===== src/rtl/mem_bridge_pkg.sv =====
// Shared types for the core-to-memory bridge: FSM states, RV32I load/store funct3
// encodings and the legality / alignment helpers used by the bridge and its lane aligner.
package mem_bridge_pkg;

    typedef enum logic [1:0] {
        IDLE = 2'd0,
        REQ  = 2'd1,
        WAIT = 2'd2,
        DONE = 2'd3
    } mem_bridge_state_t;

    typedef enum logic [2:0] {
        LB_F3  = 3'b000,
        LH_F3  = 3'b001,
        LW_F3  = 3'b010,
        LBU_F3 = 3'b100,
        LHU_F3 = 3'b101
    } load_funct3_t;

    typedef enum logic [2:0] {
        SB_F3 = 3'b000,
        SH_F3 = 3'b001,
        SW_F3 = 3'b010
    } store_funct3_t;

    function automatic logic funct3_legal(input logic is_store, input logic [2:0] funct3);
        logic legal;
        if (is_store) begin
            case (funct3)
                SB_F3, SH_F3, SW_F3: legal = 1'b1;
                default:             legal = 1'b0;
            endcase
        end else begin
            case (funct3)
                LB_F3, LH_F3, LW_F3, LBU_F3, LHU_F3: legal = 1'b1;
                default:                             legal = 1'b0;
            endcase
        end
        return legal;
    endfunction

    // funct3[1:0] encodes the access size identically for loads and stores.
    function automatic logic addr_misaligned(input logic [2:0] funct3, input logic [1:0] offset);
        logic mis;
        case (funct3[1:0])
            2'b01:   mis = offset[0];
            2'b10:   mis = (offset != 2'b00);
            default: mis = 1'b0;
        endcase
        return mis;
    endfunction

endpackage


===== src/rtl/mem_lane_align.sv =====
// Combinational byte-lane steering: places store data/mask on the addressed lanes and
// extracts plus sign/zero-extends load data from a raw memory word.
module mem_lane_align
    import mem_bridge_pkg::*;
(
    input  logic [2:0]  funct3,
    input  logic [1:0]  offset,
    input  logic [31:0] wdata,
    input  logic [31:0] rdata,
    output logic [3:0]  wmask,
    output logic [31:0] wdata_lane,
    output logic [31:0] rdata_ext,
    output logic        misaligned
);

    logic [4:0]  shamt_s;
    logic [31:0] rshift_s;

    assign shamt_s    = {offset, 3'b000};
    assign rshift_s   = rdata >> shamt_s;
    assign misaligned = addr_misaligned(funct3, offset);

    // Store mask and lane-shifted store data
    always_comb begin
        wmask      = 4'b1111;
        wdata_lane = wdata;
        case (funct3[1:0])
            2'b00: begin
                wmask      = 4'b0001 << offset;
                wdata_lane = {24'd0, wdata[7:0]} << shamt_s;
            end
            2'b01: begin
                wmask      = 4'b0011 << offset;
                wdata_lane = {16'd0, wdata[15:0]} << shamt_s;
            end
            default: begin
                wmask      = 4'b1111;
                wdata_lane = wdata;
            end
        endcase
    end

    // Load extraction with sign or zero extension
    always_comb begin
        rdata_ext = 32'd0;
        case (funct3)
            LB_F3:   rdata_ext = {{24{rshift_s[7]}}, rshift_s[7:0]};
            LH_F3:   rdata_ext = {{16{rshift_s[15]}}, rshift_s[15:0]};
            LW_F3:   rdata_ext = rdata;
            LBU_F3:  rdata_ext = {24'd0, rshift_s[7:0]};
            LHU_F3:  rdata_ext = {16'd0, rshift_s[15:0]};
            default: rdata_ext = 32'd0;
        endcase
    end

endmodule


===== src/rtl/mem_bridge.sv =====
// Bridges a held core load/store request onto a valid/ready memory request channel and
// returns a single-cycle response with extended load data or an error flag.
module mem_bridge
    import mem_bridge_pkg::*;
#(
    parameter int unsigned TIMEOUT_CYC = 32'd255
) (
    input  logic        clk,
    input  logic        rst_n,
    input  logic        core_read,
    input  logic        core_write,
    input  logic [31:0] core_addr,
    input  logic [2:0]  core_funct3,
    input  logic [31:0] core_wdata,
    output logic        core_resp,
    output logic        core_err,
    output logic [31:0] core_rdata,
    output logic        mem_valid,
    input  logic        mem_ready,
    output logic        mem_we,
    output logic [31:0] mem_addr,
    output logic [3:0]  mem_wmask,
    output logic [31:0] mem_wdata,
    input  logic        mem_rvalid,
    input  logic [31:0] mem_rdata
);

    localparam int unsigned CNT_W = $clog2(TIMEOUT_CYC + 32'd2);

    mem_bridge_state_t state_q, state_d;
    logic [CNT_W-1:0]  cnt_q, cnt_d, cnt_inc_s;
    logic [1:0]        off_q, off_d;
    logic [2:0]        funct3_q, funct3_d;
    logic              mem_valid_q, mem_valid_d;
    logic              mem_we_q, mem_we_d;
    logic [31:0]       mem_addr_q, mem_addr_d;
    logic [3:0]        mem_wmask_q, mem_wmask_d;
    logic [31:0]       mem_wdata_q, mem_wdata_d;
    logic              core_resp_q, core_resp_d;
    logic              core_err_q, core_err_d;
    logic [31:0]       core_rdata_q, core_rdata_d;

    logic [2:0]        al_funct3_s;
    logic [1:0]        al_off_s;
    logic [3:0]        al_wmask_s;
    logic [31:0]       al_wdata_s;
    logic [31:0]       al_rdata_s;
    logic              al_misal_s;
    logic              timeout_hit_s;

    // In IDLE the aligner checks the live request; afterwards it extracts with the captured fields.
    assign al_funct3_s = (state_q == IDLE) ? core_funct3 : funct3_q;
    assign al_off_s    = (state_q == IDLE) ? core_addr[1:0] : off_q;

    mem_lane_align u_align (
        .funct3     (al_funct3_s),
        .offset     (al_off_s),
        .wdata      (core_wdata),
        .rdata      (mem_rdata),
        .wmask      (al_wmask_s),
        .wdata_lane (al_wdata_s),
        .rdata_ext  (al_rdata_s),
        .misaligned (al_misal_s)
    );

    assign cnt_inc_s     = cnt_q + CNT_W'(1);
    assign timeout_hit_s = (TIMEOUT_CYC != 32'd0) && (cnt_inc_s >= CNT_W'(TIMEOUT_CYC));

    // Next-state, capture and registered-output computation
    always_comb begin
        state_d      = state_q;
        cnt_d        = cnt_q;
        off_d        = off_q;
        funct3_d     = funct3_q;
        mem_we_d     = mem_we_q;
        mem_addr_d   = mem_addr_q;
        mem_wmask_d  = mem_wmask_q;
        mem_wdata_d  = mem_wdata_q;
        core_err_d   = 1'b0;
        core_rdata_d = 32'd0;
        case (state_q)
            IDLE: begin
                if (core_read && core_write) begin
                    state_d    = DONE;
                    core_err_d = 1'b1;
                end else if (core_read || core_write) begin
                    cnt_d    = {CNT_W{1'b0}};
                    off_d    = core_addr[1:0];
                    funct3_d = core_funct3;
                    if (al_misal_s || !funct3_legal(core_write, core_funct3)) begin
                        state_d    = DONE;
                        core_err_d = 1'b1;
                    end else begin
                        state_d     = REQ;
                        mem_we_d    = core_write;
                        mem_addr_d  = {core_addr[31:2], 2'b00};
                        mem_wmask_d = core_write ? al_wmask_s : 4'b0000;
                        mem_wdata_d = core_write ? al_wdata_s : 32'd0;
                    end
                end else begin
                    state_d = IDLE;
                end
            end
            // An accept or a response in the final budget cycle wins over the timeout,
            // so an accepted transaction is never abandoned before it can complete.
            REQ: begin
                cnt_d = cnt_inc_s;
                if (mem_ready) begin
                    state_d = WAIT;
                end else if (timeout_hit_s) begin
                    state_d    = DONE;
                    core_err_d = 1'b1;
                end else begin
                    state_d = REQ;
                end
            end
            WAIT: begin
                cnt_d = cnt_inc_s;
                if (mem_rvalid) begin
                    state_d      = DONE;
                    core_rdata_d = mem_we_q ? 32'd0 : al_rdata_s;
                end else if (timeout_hit_s) begin
                    state_d    = DONE;
                    core_err_d = 1'b1;
                end else begin
                    state_d = WAIT;
                end
            end
            DONE: begin
                state_d = IDLE;
            end
            default: begin
                state_d = IDLE;
            end
        endcase
        mem_valid_d = (state_d == REQ);
        core_resp_d = (state_d == DONE);
    end

    // State, capture and output registers
    always_ff @(posedge clk or negedge rst_n) begin
        if (!rst_n) begin
            state_q      <= IDLE;
            cnt_q        <= {CNT_W{1'b0}};
            off_q        <= 2'd0;
            funct3_q     <= 3'd0;
            mem_valid_q  <= 1'b0;
            mem_we_q     <= 1'b0;
            mem_addr_q   <= 32'd0;
            mem_wmask_q  <= 4'd0;
            mem_wdata_q  <= 32'd0;
            core_resp_q  <= 1'b0;
            core_err_q   <= 1'b0;
            core_rdata_q <= 32'd0;
        end else begin
            state_q      <= state_d;
            cnt_q        <= cnt_d;
            off_q        <= off_d;
            funct3_q     <= funct3_d;
            mem_valid_q  <= mem_valid_d;
            mem_we_q     <= mem_we_d;
            mem_addr_q   <= mem_addr_d;
            mem_wmask_q  <= mem_wmask_d;
            mem_wdata_q  <= mem_wdata_d;
            core_resp_q  <= core_resp_d;
            core_err_q   <= core_err_d;
            core_rdata_q <= core_rdata_d;
        end
    end

    assign mem_valid  = mem_valid_q;
    assign mem_we     = mem_we_q;
    assign mem_addr   = mem_addr_q;
    assign mem_wmask  = mem_wmask_q;
    assign mem_wdata  = mem_wdata_q;
    assign core_resp  = core_resp_q;
    assign core_err   = core_err_q;
    assign core_rdata = core_rdata_q;

endmodule


===== config.mk =====
export PLATFORM = ihp-sg13g2
export DESIGN_NAME = mem_bridge
export DESIGN_NICKNAME = d
export VERILOG_FILES = /design/src/rtl/mem_bridge_pkg.sv /design/src/rtl/mem_lane_align.sv /design/src/rtl/mem_bridge.sv
export SDC_FILE = /design/constraint.sdc
export NUM_CORES = 1
export LEC_CHECK = 0
export ABC_AREA = 1
export BUFFER_PORTS_ARGS = -buffer_cell sg13g2_buf_2
export CAP_MARGIN = 20
export CORE_MARGIN = 17
export CORE_UTILIZATION = 47
export CTS_BUF_LIST = sg13g2_buf_16
export DETAILED_ROUTE_END_ITERATION = 7
export PLACE_DENSITY_LB_ADDON = 0.05
export SYNTH_ARGS = -nofsm -noshare
export SYNTH_HDL_FRONTEND = slang
export SYNTH_HIERARCHICAL = 1
export SYNTH_SLANG_ARGS = --single-unit

===== constraint.sdc =====
create_clock -name clk -period 1.8 [get_ports clk]
set_input_delay 0.36 -clock clk [delete_from_list [all_inputs] [get_ports clk]]
set_output_delay 0.36 -clock clk [all_outputs]
set_load 0.01 [all_outputs]

==> qor.csv, run 1 <==
metric,value,unit
Logic pwr share,0.307,
r2r setup slk,0.10,ns
Max Freq,589.6,MHz
critical path launch point type,register,
Worst Tran Pin Value,0.2628,ns
RSZ-0062 raised after global routing,true,
"Power, Total",14.80,mW
Area Growth Syn to Fin,43.03,%
NumNets Final,1175,
Ports,209,
initial drt markers,384,
Final setup viols,0,
fin crit share,0.9423,
Via density,5.600,
Via Count,6037,
clock transition at the registers of the reported paths,0.02,ns
setup ws final,0.1039,ns
dpl hpwl,22470,um
Max stage delay on crit path,0.20,ns
core area,23150,sq um
DRC,0,
"slowest stage cell, crit path",dfrbpq_1,
relative slew slack,0.8952,
ant diodes,0,
syn avg cell area,14.83,sq um
status,finished with violations,
clk root buf,buf_16,
Final Skew,0.01057,ns
crit path DAT,1.86,ns
share of total power in sequential cells,0.340,
H-tree depth,5,
max cap viols,0,
Internal,10.53,mW
CTS tree,done,
share of layout cells above drive strength 1,0.2904,
crit-path cells,nor2_2 -> buf_4 -> nand2_1 -> o21ai_1 -> inv_1 -> nand2_1 -> inv_2 -> nand2_1 -> o21ai_1 -> a221oi_1 -> nand2_2 -> buf_1 -> buf_4 -> buf_2 -> mux2_1,
XOR/XNOR Fraction of Synth Area,0.003936,
Post-CTS Hold Fix Bufs,0,
WL per Instance,26.88,um
largest family of logic cells by synthesized area,simple AND/OR/NAND/NOR gates,
Worst Path Max Fanout,8,
post-synthesis simple-gate area fraction,0.2255,
vias in the first global route,6301,
clock sink count,118,
"antenna viol nets, final",0,
Max clock buf depth,3,
Mapped Cells,746,
Core Rows,40,
Psw,4.275,mW
area fraction in compound gates after synthesis,0.1054,
# port buffers,206,
Worst Hold Class,in2reg,
Initial Util,0.4779,
synth warn,4,
Worst-Skew Late Latency,0.28,ns
Die Span Y,187.4,um
"Seq/Total Area, Yosys",0.5225,
gpl congestion,0.5995,
crit path time final,1.696,ns
CP dominant cell by count,nand2_1,
Buf/Inv on CP,6,
GR Overflow Total,0,
"flops & latches, synth",118,
Pre-antenna DRT Iters,4,
Cell variety after synth,28,
pins over their fanout limit,1,
Synth Cell Area,11060,sq um
Die Footprint,35130,sq um
Switching Share,0.2888,
maximum VDD drop,11.25,mV
Pwr Density,935.3,nW/um^2
Die X,187.4,um
cts bufs inserted,49,
Leakage,591.1,nW
Crit Path Category,reg2reg,
final setup TNS,0,ns
total track usage,0.1090,
"Hold Violations, Final",0,
initial antenna violation count,0,
Required @ worst endpoint,1.96,ns
pre-CTS WS,0.04650,ns
share of total power in the clock network,0.353,
Crit. End Element,register,
first-pass GRT wire length,44410,um
WL final,28980,um
CP top delay family,buffers and inverters,
"Cell Area, Placed",13410,sq um
# Taps,0,
failing checks,fanout limit,
pin count of the biggest net entering global routing,17,
Final Slew Violations,0,
Final Cell Area,15830,sq um
post-synthesis mux area share,0.04920,
[worst min-delay path: stages]
cell     delay [ns]
buf_2          0.06
nand2_1        0.04
o21ai_1        0.04
[final timing paths]
check	startpoint	to	depth (start not counted)
setup / recovery	state_q[0]$_DFF_PN0_	mem_addr[18]$_DFFE_PN0P_	15
hold / removal	core_addr[0]	off_q[0]$_DFFE_PN0P_	3
max in group asynchronous	rst_n	mem_wmask[1]$_DFFE_PN0P_	3
hold reg to reg	mem_wdata[14]$_DFFE_PN0P_	mem_wdata[14]$_DFFE_PN0P_	2
setup reg to reg	state_q[0]$_DFF_PN0_	mem_addr[18]$_DFFE_PN0P_	15
min in group asynchronous	rst_n	mem_wdata[14]$_DFFE_PN0P_	1
[sequential cells by signal, indices dropped and copies added, names as in the netlist, 2 cells and up]
name and count:
cnt_q 9, core_rdata 32, funct3_q 3, mem_addr 30, mem_wdata 32, mem_wmask 4, off_q 2, state_q 2
[routing by layer]
layer / GRT usage / vias up / wire, um
Metal5: 0 / - / 19
Metal4: 0.001387 / 5 / 700
Metal3: 0.1786 / 119 / 13550
Metal2: 0.2659 / 2789 / 14710
Metal1: - / 3124 / -
[power by group through the flow]
| stage | Sequential (mW) | Combinational (mW) | Clock, mW |
|---|---|---|---|
| floorplan | 5.12 | 2.53 | 0 |
| global placement | 5.03 | 4.31 | 0 |
| detailed placement | 5.04 | 4.35 | 0 |
| CTS | 5.04 | 4.41 | 5.25 |
| global route | 5.09 | 5.05 | 5.39 |
| finish | 5.03 | 4.54 | 5.23 |
[final cells by class]
cell class / instances / area, sq um
fill: 1123 / 7327
sequential: 118 / 5781
multi-input combinational: 466 / 4271
timing repair buffer: 308 / 2783
clock buffer: 49 / 2223
inverter: 125 / 698.5
clock inverter: 10 / 54.43
tie: 2 / 14.52
[Yosys cell counts (all sizes together)]
cell type | count | share of area
and2 | 1 | 0.00082
buf | 36 | 0.030
nand2 | 186 | 0.12
or2 | 1 | 0.00082
a21o | 1 | 0.0011
nand3b | 5 | 0.0057
nor2 | 21 | 0.016
a221oi | 1 | 0.0013
inv | 125 | 0.063
a22oi | 18 | 0.018
dfrbpq | 118 | 0.52
nand2b | 15 | 0.013
o21ai | 79 | 0.065
mux2 | 30 | 0.049
xnor2 | 3 | 0.0039
a21oi | 25 | 0.020
tielo | 1 | 0.00066
nand3 | 33 | 0.027
nor2b | 9 | 0.0074
nor3 | 36 | 0.030
nand4 | 2 | 0.0020
[kinds of logic (layout without fill, tap and decap cells)]
group / count (synthesis) / count (layout)
compound gates: 124 / 124
xor+xnor: 3 / 3
buf+inv: 161 / 492
flops: 118 / 118
mux: 30 / 30
other cells: 1 / 2
simple gates: 309 / 309
[cells in the final DEF (no fill, tap or decap), drive strengths merged]
cell / n
buf: 357
nand2: 186
inv: 135
dfrbpq: 118
o21ai: 79
nor3: 36
nand3: 33
mux2: 30
a21oi: 25
nor2: 21
a22oi: 18
nand2b: 15
nor2b: 9
nand3b: 5
xnor2: 3
nand4: 2
tielo: 2
or2: 1
a221oi: 1
and2: 1
a21o: 1
[stage by stage]
stage | utilization | hold WS, ns | cells
floorplan | - | 0.2714 | 747
global placement | 0.5792 | 0.2793 | 1012
detailed placement | 0.5792 | 0.2821 | 1012
CTS | 0.6779 | 0.2278 | 1071
global route | 0.6835 | 0.2208 | 1078
finish | 0.6835 | 0.2542 | 1078
[what timing repair did]
action,CTS,global route
gates cloned,0,0
setup buffers,0,7
endpoints found under the setup margin,12,75
gates resized for setup,3,21
pin swaps,0,1
(Power assumes the default switching activity.)
==> run 2: changes to the inputs <==
- ABC_AREA: 1 -> not set
- CORE_UTILIZATION: 47 -> 48
- SKIP_CTS_REPAIR_TIMING: not set -> 1
==> run 2 against run 1 <==
  * Critical path depth shrank 3
  * Synthesized cell count is 14% lower
  * Routed wire length down 4.5%
  * Cell area shrank 0.85%
  * Clock power about the same
  * Global-route usage down 0.43 points
  * Clock skew fell by 0.0058 ns
  * Worst setup slack better by 0.017 ns
  * Sequential share of layout area is 0.32 points higher
  * Via count shrank 3.8%
  * The flow still finishes with violations (fanout limit)
==> qor.csv, run 2 <==
metric,value,unit,change
H-tree depth,5,,unchanged
Die Span Y,186.9,um,-0.31%
clk root buf,buf_16,,
total track usage,0.1047,,-0.004293
Worst Hold Slack,0.2658,ns,+0.01164 ns
"Cell Area, Placed",13390,sq um,-0.15%
top_reg_cell synth,dfrbpq_1,,
"flops & latches, synth",118,,unchanged
crit path DAT,1.84,ns,-0.02 ns
failing checks,fanout limit,,
ant diodes,0,,unchanged
initial antenna violation count,0,,unchanged
Crit. End Element,register,,
NumNets Final,1064,,-9.4%
Worst Hold Class,in2reg,,
fin crit share,0.9325,,-0.009711
status,finished with violations,,
post-synthesis mux area share,0.09498,,+0.04578
Post-synth top cells,"dfrbpq_1, o21ai_1, nand2_1",,
vias in the first global route,6192,,-1.7%
gpl congestion,0.5644,,-5.9%
Final Skew,0.004757,ns,-0.005809 ns
Core Rows,39,,-2.5%
Worst Tran Pin Value,0.4092,ns,+0.1463 ns
XOR/XNOR Fraction of Synth Area,0.003883,,-0.00005263
WL final,27680,um,-4.5%
Yosys top cell by area,dfrbpq_1,,
relative slew slack,0.8368,,-0.05836
most frequent cells in the layout,"buf_2, dfrbpq_1, buf_1",,
largest cells by area after synthesis,"dfrbpq_1, mux2_1, o21ai_1, nand2_1, nand4_1",,
Max clock buf depth,3,,unchanged
Final setup viols,0,,unchanged
# port buffers,206,,unchanged
Via Count,5807,,-3.8%
pins over their fanout limit,1,,unchanged
"commonest non-fill, non-tap cell in the layout",buf_2,,
core area,22430,sq um,-3.1%
cts bufs inserted,49,,unchanged
Pwr Density,923.5,nW/um^2,-1.3%
Area Growth Syn to Fin,39.91,%,
Via density,6.005,,+7.2%
area fraction in compound gates after synthesis,0.1185,,+0.01310
Max Freq,595.7,MHz,+1.0%
post-route insts no fill,967,,-10%
critical path launch point type,register,,
# Taps,0,,unchanged
RSZ-0062 raised after global routing,true,,
final setup TNS,0,ns,unchanged
CTS tree,done,,
initial drt markers,325,,-15%
Pre-antenna DRT Iters,4,,unchanged
Die Footprint,34910,sq um,-0.61%
pin count of the biggest net entering global routing,17,,unchanged
Final Slew Violations,0,,unchanged
maximum VDD drop,11.84,mV,+5.3%
clock sink count,118,,unchanged
"Seq/Total Area, Yosys",0.5155,,-0.006987
DRC,0,,unchanged
syn avg cell area,17.39,sq um,+17%
placed cell count,908,,-10%
post-synth top area share,0.5155,,-0.006987
clock transition at the registers of the reported paths,0.02,ns,about the same
largest family of logic cells by synthesized area,simple AND/OR/NAND/NOR gates,,
Final Cell Area,15690,sq um,-0.85%
final core occ,0.6995,,+0.01597
Crit Path Category,reg2reg,,
Synth Cell Area,11210,sq um,+1.4%
Leakage,555.8,nW,-6.0%
Required @ worst endpoint,1.96,ns,about the same
Worst Path Max Fanout,8,,unchanged
share of layout cells above drive strength 1,0.3082,,+0.01782
"Hold Violations, Final",0,,unchanged
Cell variety after synth,34,,+21%
Filler cells,1073,,-4.5%
max cap viols,0,,unchanged
Ports,209,,unchanged
top-count cell post-synth,dfrbpq_1,,
WL per Instance,28.62,um,+6.5%
crit path time final,1.679,ns,-0.01748 ns
Die X,186.9,um,-0.31%
synth warn,4,,unchanged
post-synthesis simple-gate area fraction,0.1880,,-0.03748
"antenna viol nets, final",0,,unchanged
Worst-Skew Late Latency,0.29,ns,about the same
first-pass GRT wire length,41470,um,-6.6%
Mapped Cells,645,,-14%
GR Overflow Total,0,,unchanged
dpl hpwl,21890,um,-2.6%
Initial Util,0.5000,,+0.02206
==> run 2: kinds of logic (layout without fill, tap and decap cells) <==
family,count (synthesis),count (layout)
muxes,58,58
AOI/OAI and AO/OA,134,134
and+or+nand+nor,235,235
other,1,2
xor gates and xnor gates,3,3
DFF,118,118
buffers and inverters,96,417
==> run 2: worst max-delay path, stage by stage (launching register included) <==
cell	delay (ns)
dfrbpq_1	0.19
or2_2	0.18
mux2_1	0.20
nor2b_1	0.08
nand2_2	0.04
o21ai_1	0.04
inv_1	0.05
nand3_1	0.10
nor3_2	0.16
buf_4	0.17
buf_1	0.12
buf_2	0.14
o21ai_1	0.08
==> run 2: per-stage QoR <==
step,setup slack [ns],total power [mW]
after floorplan,-0.01519,7.912
after global placement,0.09855,9.137
after detailed placement,0.05442,9.222
after CTS,0.03715,14.49
after global routing,-0.02032,15.15
final,0.1214,14.49
==> run 2: layout make-up <==
| class | instances | area [sq um] | area share |
|---|---|---|---|
| clock buffers | 49 | 2223 | 0.1417 |
| clock inverters | 10 | 54.43 | 0.003469 |
| inverters | 47 | 257.6 | 0.01642 |
| multi-input cells | 430 | 4558 | 0.2905 |
| flip-flops and latches | 118 | 5782 | 0.3685 |
| tie cells | 2 | 14.52 | 0.0009251 |
| repair buffers | 311 | 2801 | 0.1785 |
==> run 2: worst paths after layout <==
path	startpoint	to	slack (ns)	depth (start not counted)
setup reg to reg	state_q[0]$_DFF_PN0_	mem_wdata[16]$_DFFE_PN0P_	0.12	12
min in group asynchronous	rst_n	mem_addr[13]$_DFFE_PN0P_	0.46	2
max in group asynchronous	rst_n	mem_wdata[3]$_DFFE_PN0P_	0.91	4
setup / recovery	state_q[0]$_DFF_PN0_	mem_wdata[16]$_DFFE_PN0P_	0.12	12
hold / removal	core_addr[27]	mem_addr[27]$_DFFE_PN0P_	0.27	2
hold reg to reg	mem_wdata[31]$_DFFE_PN0P_	mem_wdata[31]$_DFFE_PN0P_	0.30	2
==> run 2: metal layers <==
layer	global-route usage	up-vias	wire length, um
Metal2	0.2547	2682	14220
Metal5	0	-	0
Metal1	-	2993	-
Metal4	0.002053	0	763
Metal3	0.1708	132	12690
==> run 2: power by group <==
| group | switching (mW) | internal (mW) |
|---|---|---|
| Clock | 1.27 | 3.95 |
| Sequential | 0.316 | 4.80 |
| Combinational | 2.26 | 1.90 |
==> run 3: changes to the inputs <==
==> constraint.sdc (replaced) <==
create_clock -name clk -period 1.8 [get_ports clk]
set_input_delay 0.18 -clock clk [delete_from_list [all_inputs] [get_ports clk]]
set_output_delay 0.18 -clock clk [all_outputs]
set_load 0.01 [all_outputs]
==> run 3 against run 2 <==
  * The run still ends with fanout limit unresolved
  * Clock-buffer cell count did not move
  * Combinational power decreased by 2%
  * Largest cell class unchanged
  * Global-route usage shrank 0.14 points
  * Highest routed layer unchanged
  * Clock skew up 0.0045 ns
  * Critical endpoint is now mem_wdata[21]$_DFFE_PN0P_
==> qor.csv, run 3 (synthesis results as in run 2) <==
metric,value,unit,change
fin crit share,0.9182,,-0.01436
"antenna viol nets, final",0,,unchanged
maximum VDD drop,16.98,mV,+43%
Die Footprint,34910,sq um,unchanged
# port buffers,206,,unchanged
pin count of the biggest net entering global routing,17,,unchanged
NumNets Final,1056,,-0.75%
Worst Hold Slack,0.08645,ns,-0.1794 ns
status,finished with violations,,
clock transition at the registers of the reported paths,0.02,ns,about the same
"Hold Violations, Final",0,,unchanged
CTS tree,done,,
Worst-Skew Late Latency,0.29,ns,about the same
Final Slew Violations,0,,unchanged
relative slew slack,0.8590,,+0.02222
Leakage,570.7,nW,+2.7%
Pre-antenna DRT Iters,4,,unchanged
post-route insts no fill,960,,-0.72%
Via Count,5807,,unchanged
GR Overflow Total,0,,unchanged
vias in the first global route,6160,,-0.52%
Worst Hold Class,in2reg,,
Die X,186.9,um,unchanged
WL final,27600,um,-0.28%
WL per Instance,28.75,um,+0.45%
initial drt markers,377,,+16%
Via density,6.049,,+0.73%
gpl congestion,0.5668,,+0.43%
failing checks,fanout limit,,
share of layout cells above drive strength 1,0.3104,,+0.002247
Ports,209,,unchanged
Max Freq,605.1,MHz,+1.6%
DRC,0,,unchanged
total track usage,0.1033,,-0.001417
Max clock buf depth,3,,unchanged
Final Skew,0.009267,ns,+0.004510 ns
crit path time final,1.653,ns,-0.02585 ns
core area,22430,sq um,unchanged
Worst Path Max Fanout,8,,unchanged
Crit. End Element,register,,
RSZ-0062 raised after global routing,false,,
pins over their fanout limit,1,,unchanged
Initial Util,0.5000,,unchanged
Worst Tran Pin Value,0.3534,ns,-0.05572 ns
crit path DAT,1.81,ns,-0.03 ns
Required @ worst endpoint,1.95,ns,about the same
placed cell count,900,,-0.88%
clk root buf,buf_16,,
H-tree depth,5,,unchanged
Crit Path Category,reg2reg,,
Pwr Density,923.7,nW/um^2,about the same
clock sink count,118,,unchanged
first-pass GRT wire length,41270,um,-0.49%
Die Span Y,186.9,um,unchanged
max cap viols,0,,unchanged
cts bufs inserted,49,,unchanged
Final setup viols,0,,unchanged
most frequent cells in the layout,"buf_2, dfrbpq_1, o21ai_1",,
initial antenna violation count,0,,unchanged
ant diodes,0,,unchanged
Core Rows,39,,unchanged
critical path launch point type,register,,
Area Growth Syn to Fin,38.99,%,
# Taps,0,,unchanged
dpl hpwl,21620,um,-1.2%
"commonest non-fill, non-tap cell in the layout",buf_2,,
run 3: path summary, 6_finish.rpt:
| kind | startpoint | slack, ns | cells past startpoint | endpoint |
|---|---|---|---|---|
| worst max-delay path | state_q[0]$_DFF_PN0_ | 0.15 | 10 | mem_wdata[21]$_DFFE_PN0P_ |
| worst min-delay path | core_addr[14] | 0.09 | 2 | mem_addr[14]$_DFFE_PN0P_ |
| worst max register to register | state_q[0]$_DFF_PN0_ | 0.15 | 10 | mem_wdata[21]$_DFFE_PN0P_ |
| worst min register to register | mem_wdata[2]$_DFFE_PN0P_ | 0.29 | 2 | mem_wdata[2]$_DFFE_PN0P_ |
| max in group asynchronous | rst_n | 1.13 | 3 | mem_addr[10]$_DFFE_PN0P_ |
| min in group asynchronous | rst_n | 0.15 | 1 | mem_addr[4]$_DFFE_PN0P_ |
run 3: critical path, cell delays in order, from the launching register on:
cell	delay [ns]
dfrbpq_1	0.19
or2_2	0.19
mux2_1	0.18
buf_1	0.16
buf_2	0.15
buf_2	0.14
buf_1	0.18
nand2_1	0.08
o21ai_1	0.06
nand4_1	0.12
o21ai_1	0.06
run 3: report_power, final:
| part | internal, mW | switching (mW) |
|---|---|---|
| clock | 3.95 | 1.27 |
| combinational | 1.82 | 2.25 |
| sequential | 4.80 | 0.312 |
| total | 10.6 | 3.82 |
run 3: final cells by class:
type                    instances  area (sq um)
clock buffers                  49          2223
fillers                      1028          6844
multi-input cells             430          4563
tie cells                       2         14.52
flip-flops and latches        118          5782
repair buffers                303          2687
clock inverters                11         59.88
inverters                      47         257.6
run 3: through the flow:
step | setup TNS, ns | power [mW] | util | worst slack (ns) | area (sq um)
2_1_floorplan | -0.1061 | 7.912 | - | -0.01519 | 11330
3_5_place_dp | 0 | 9.117 | 0.5918 | 0.05560 | 13270
6_report | 0 | 14.40 | 0.6949 | 0.1473 | 15590
5_1_grt | 0 | 15.05 | 0.6949 | 0.01929 | 15590
4_1_cts | 0 | 14.39 | 0.6935 | 0.03834 | 15560
3_3_place_gp | 0 | 9.032 | 0.5918 | 0.1193 | 13270
run 3: per-layer routing:
layer,track usage,vias to the layer above,routed length [um],part of all wire
Metal5,0,-,0,0
Metal4,0.003850,0,1014,0.037
Metal3,0.1715,189,12820,0.46
Metal2,0.2456,2653,13770,0.50
Metal1,-,2965,-,-
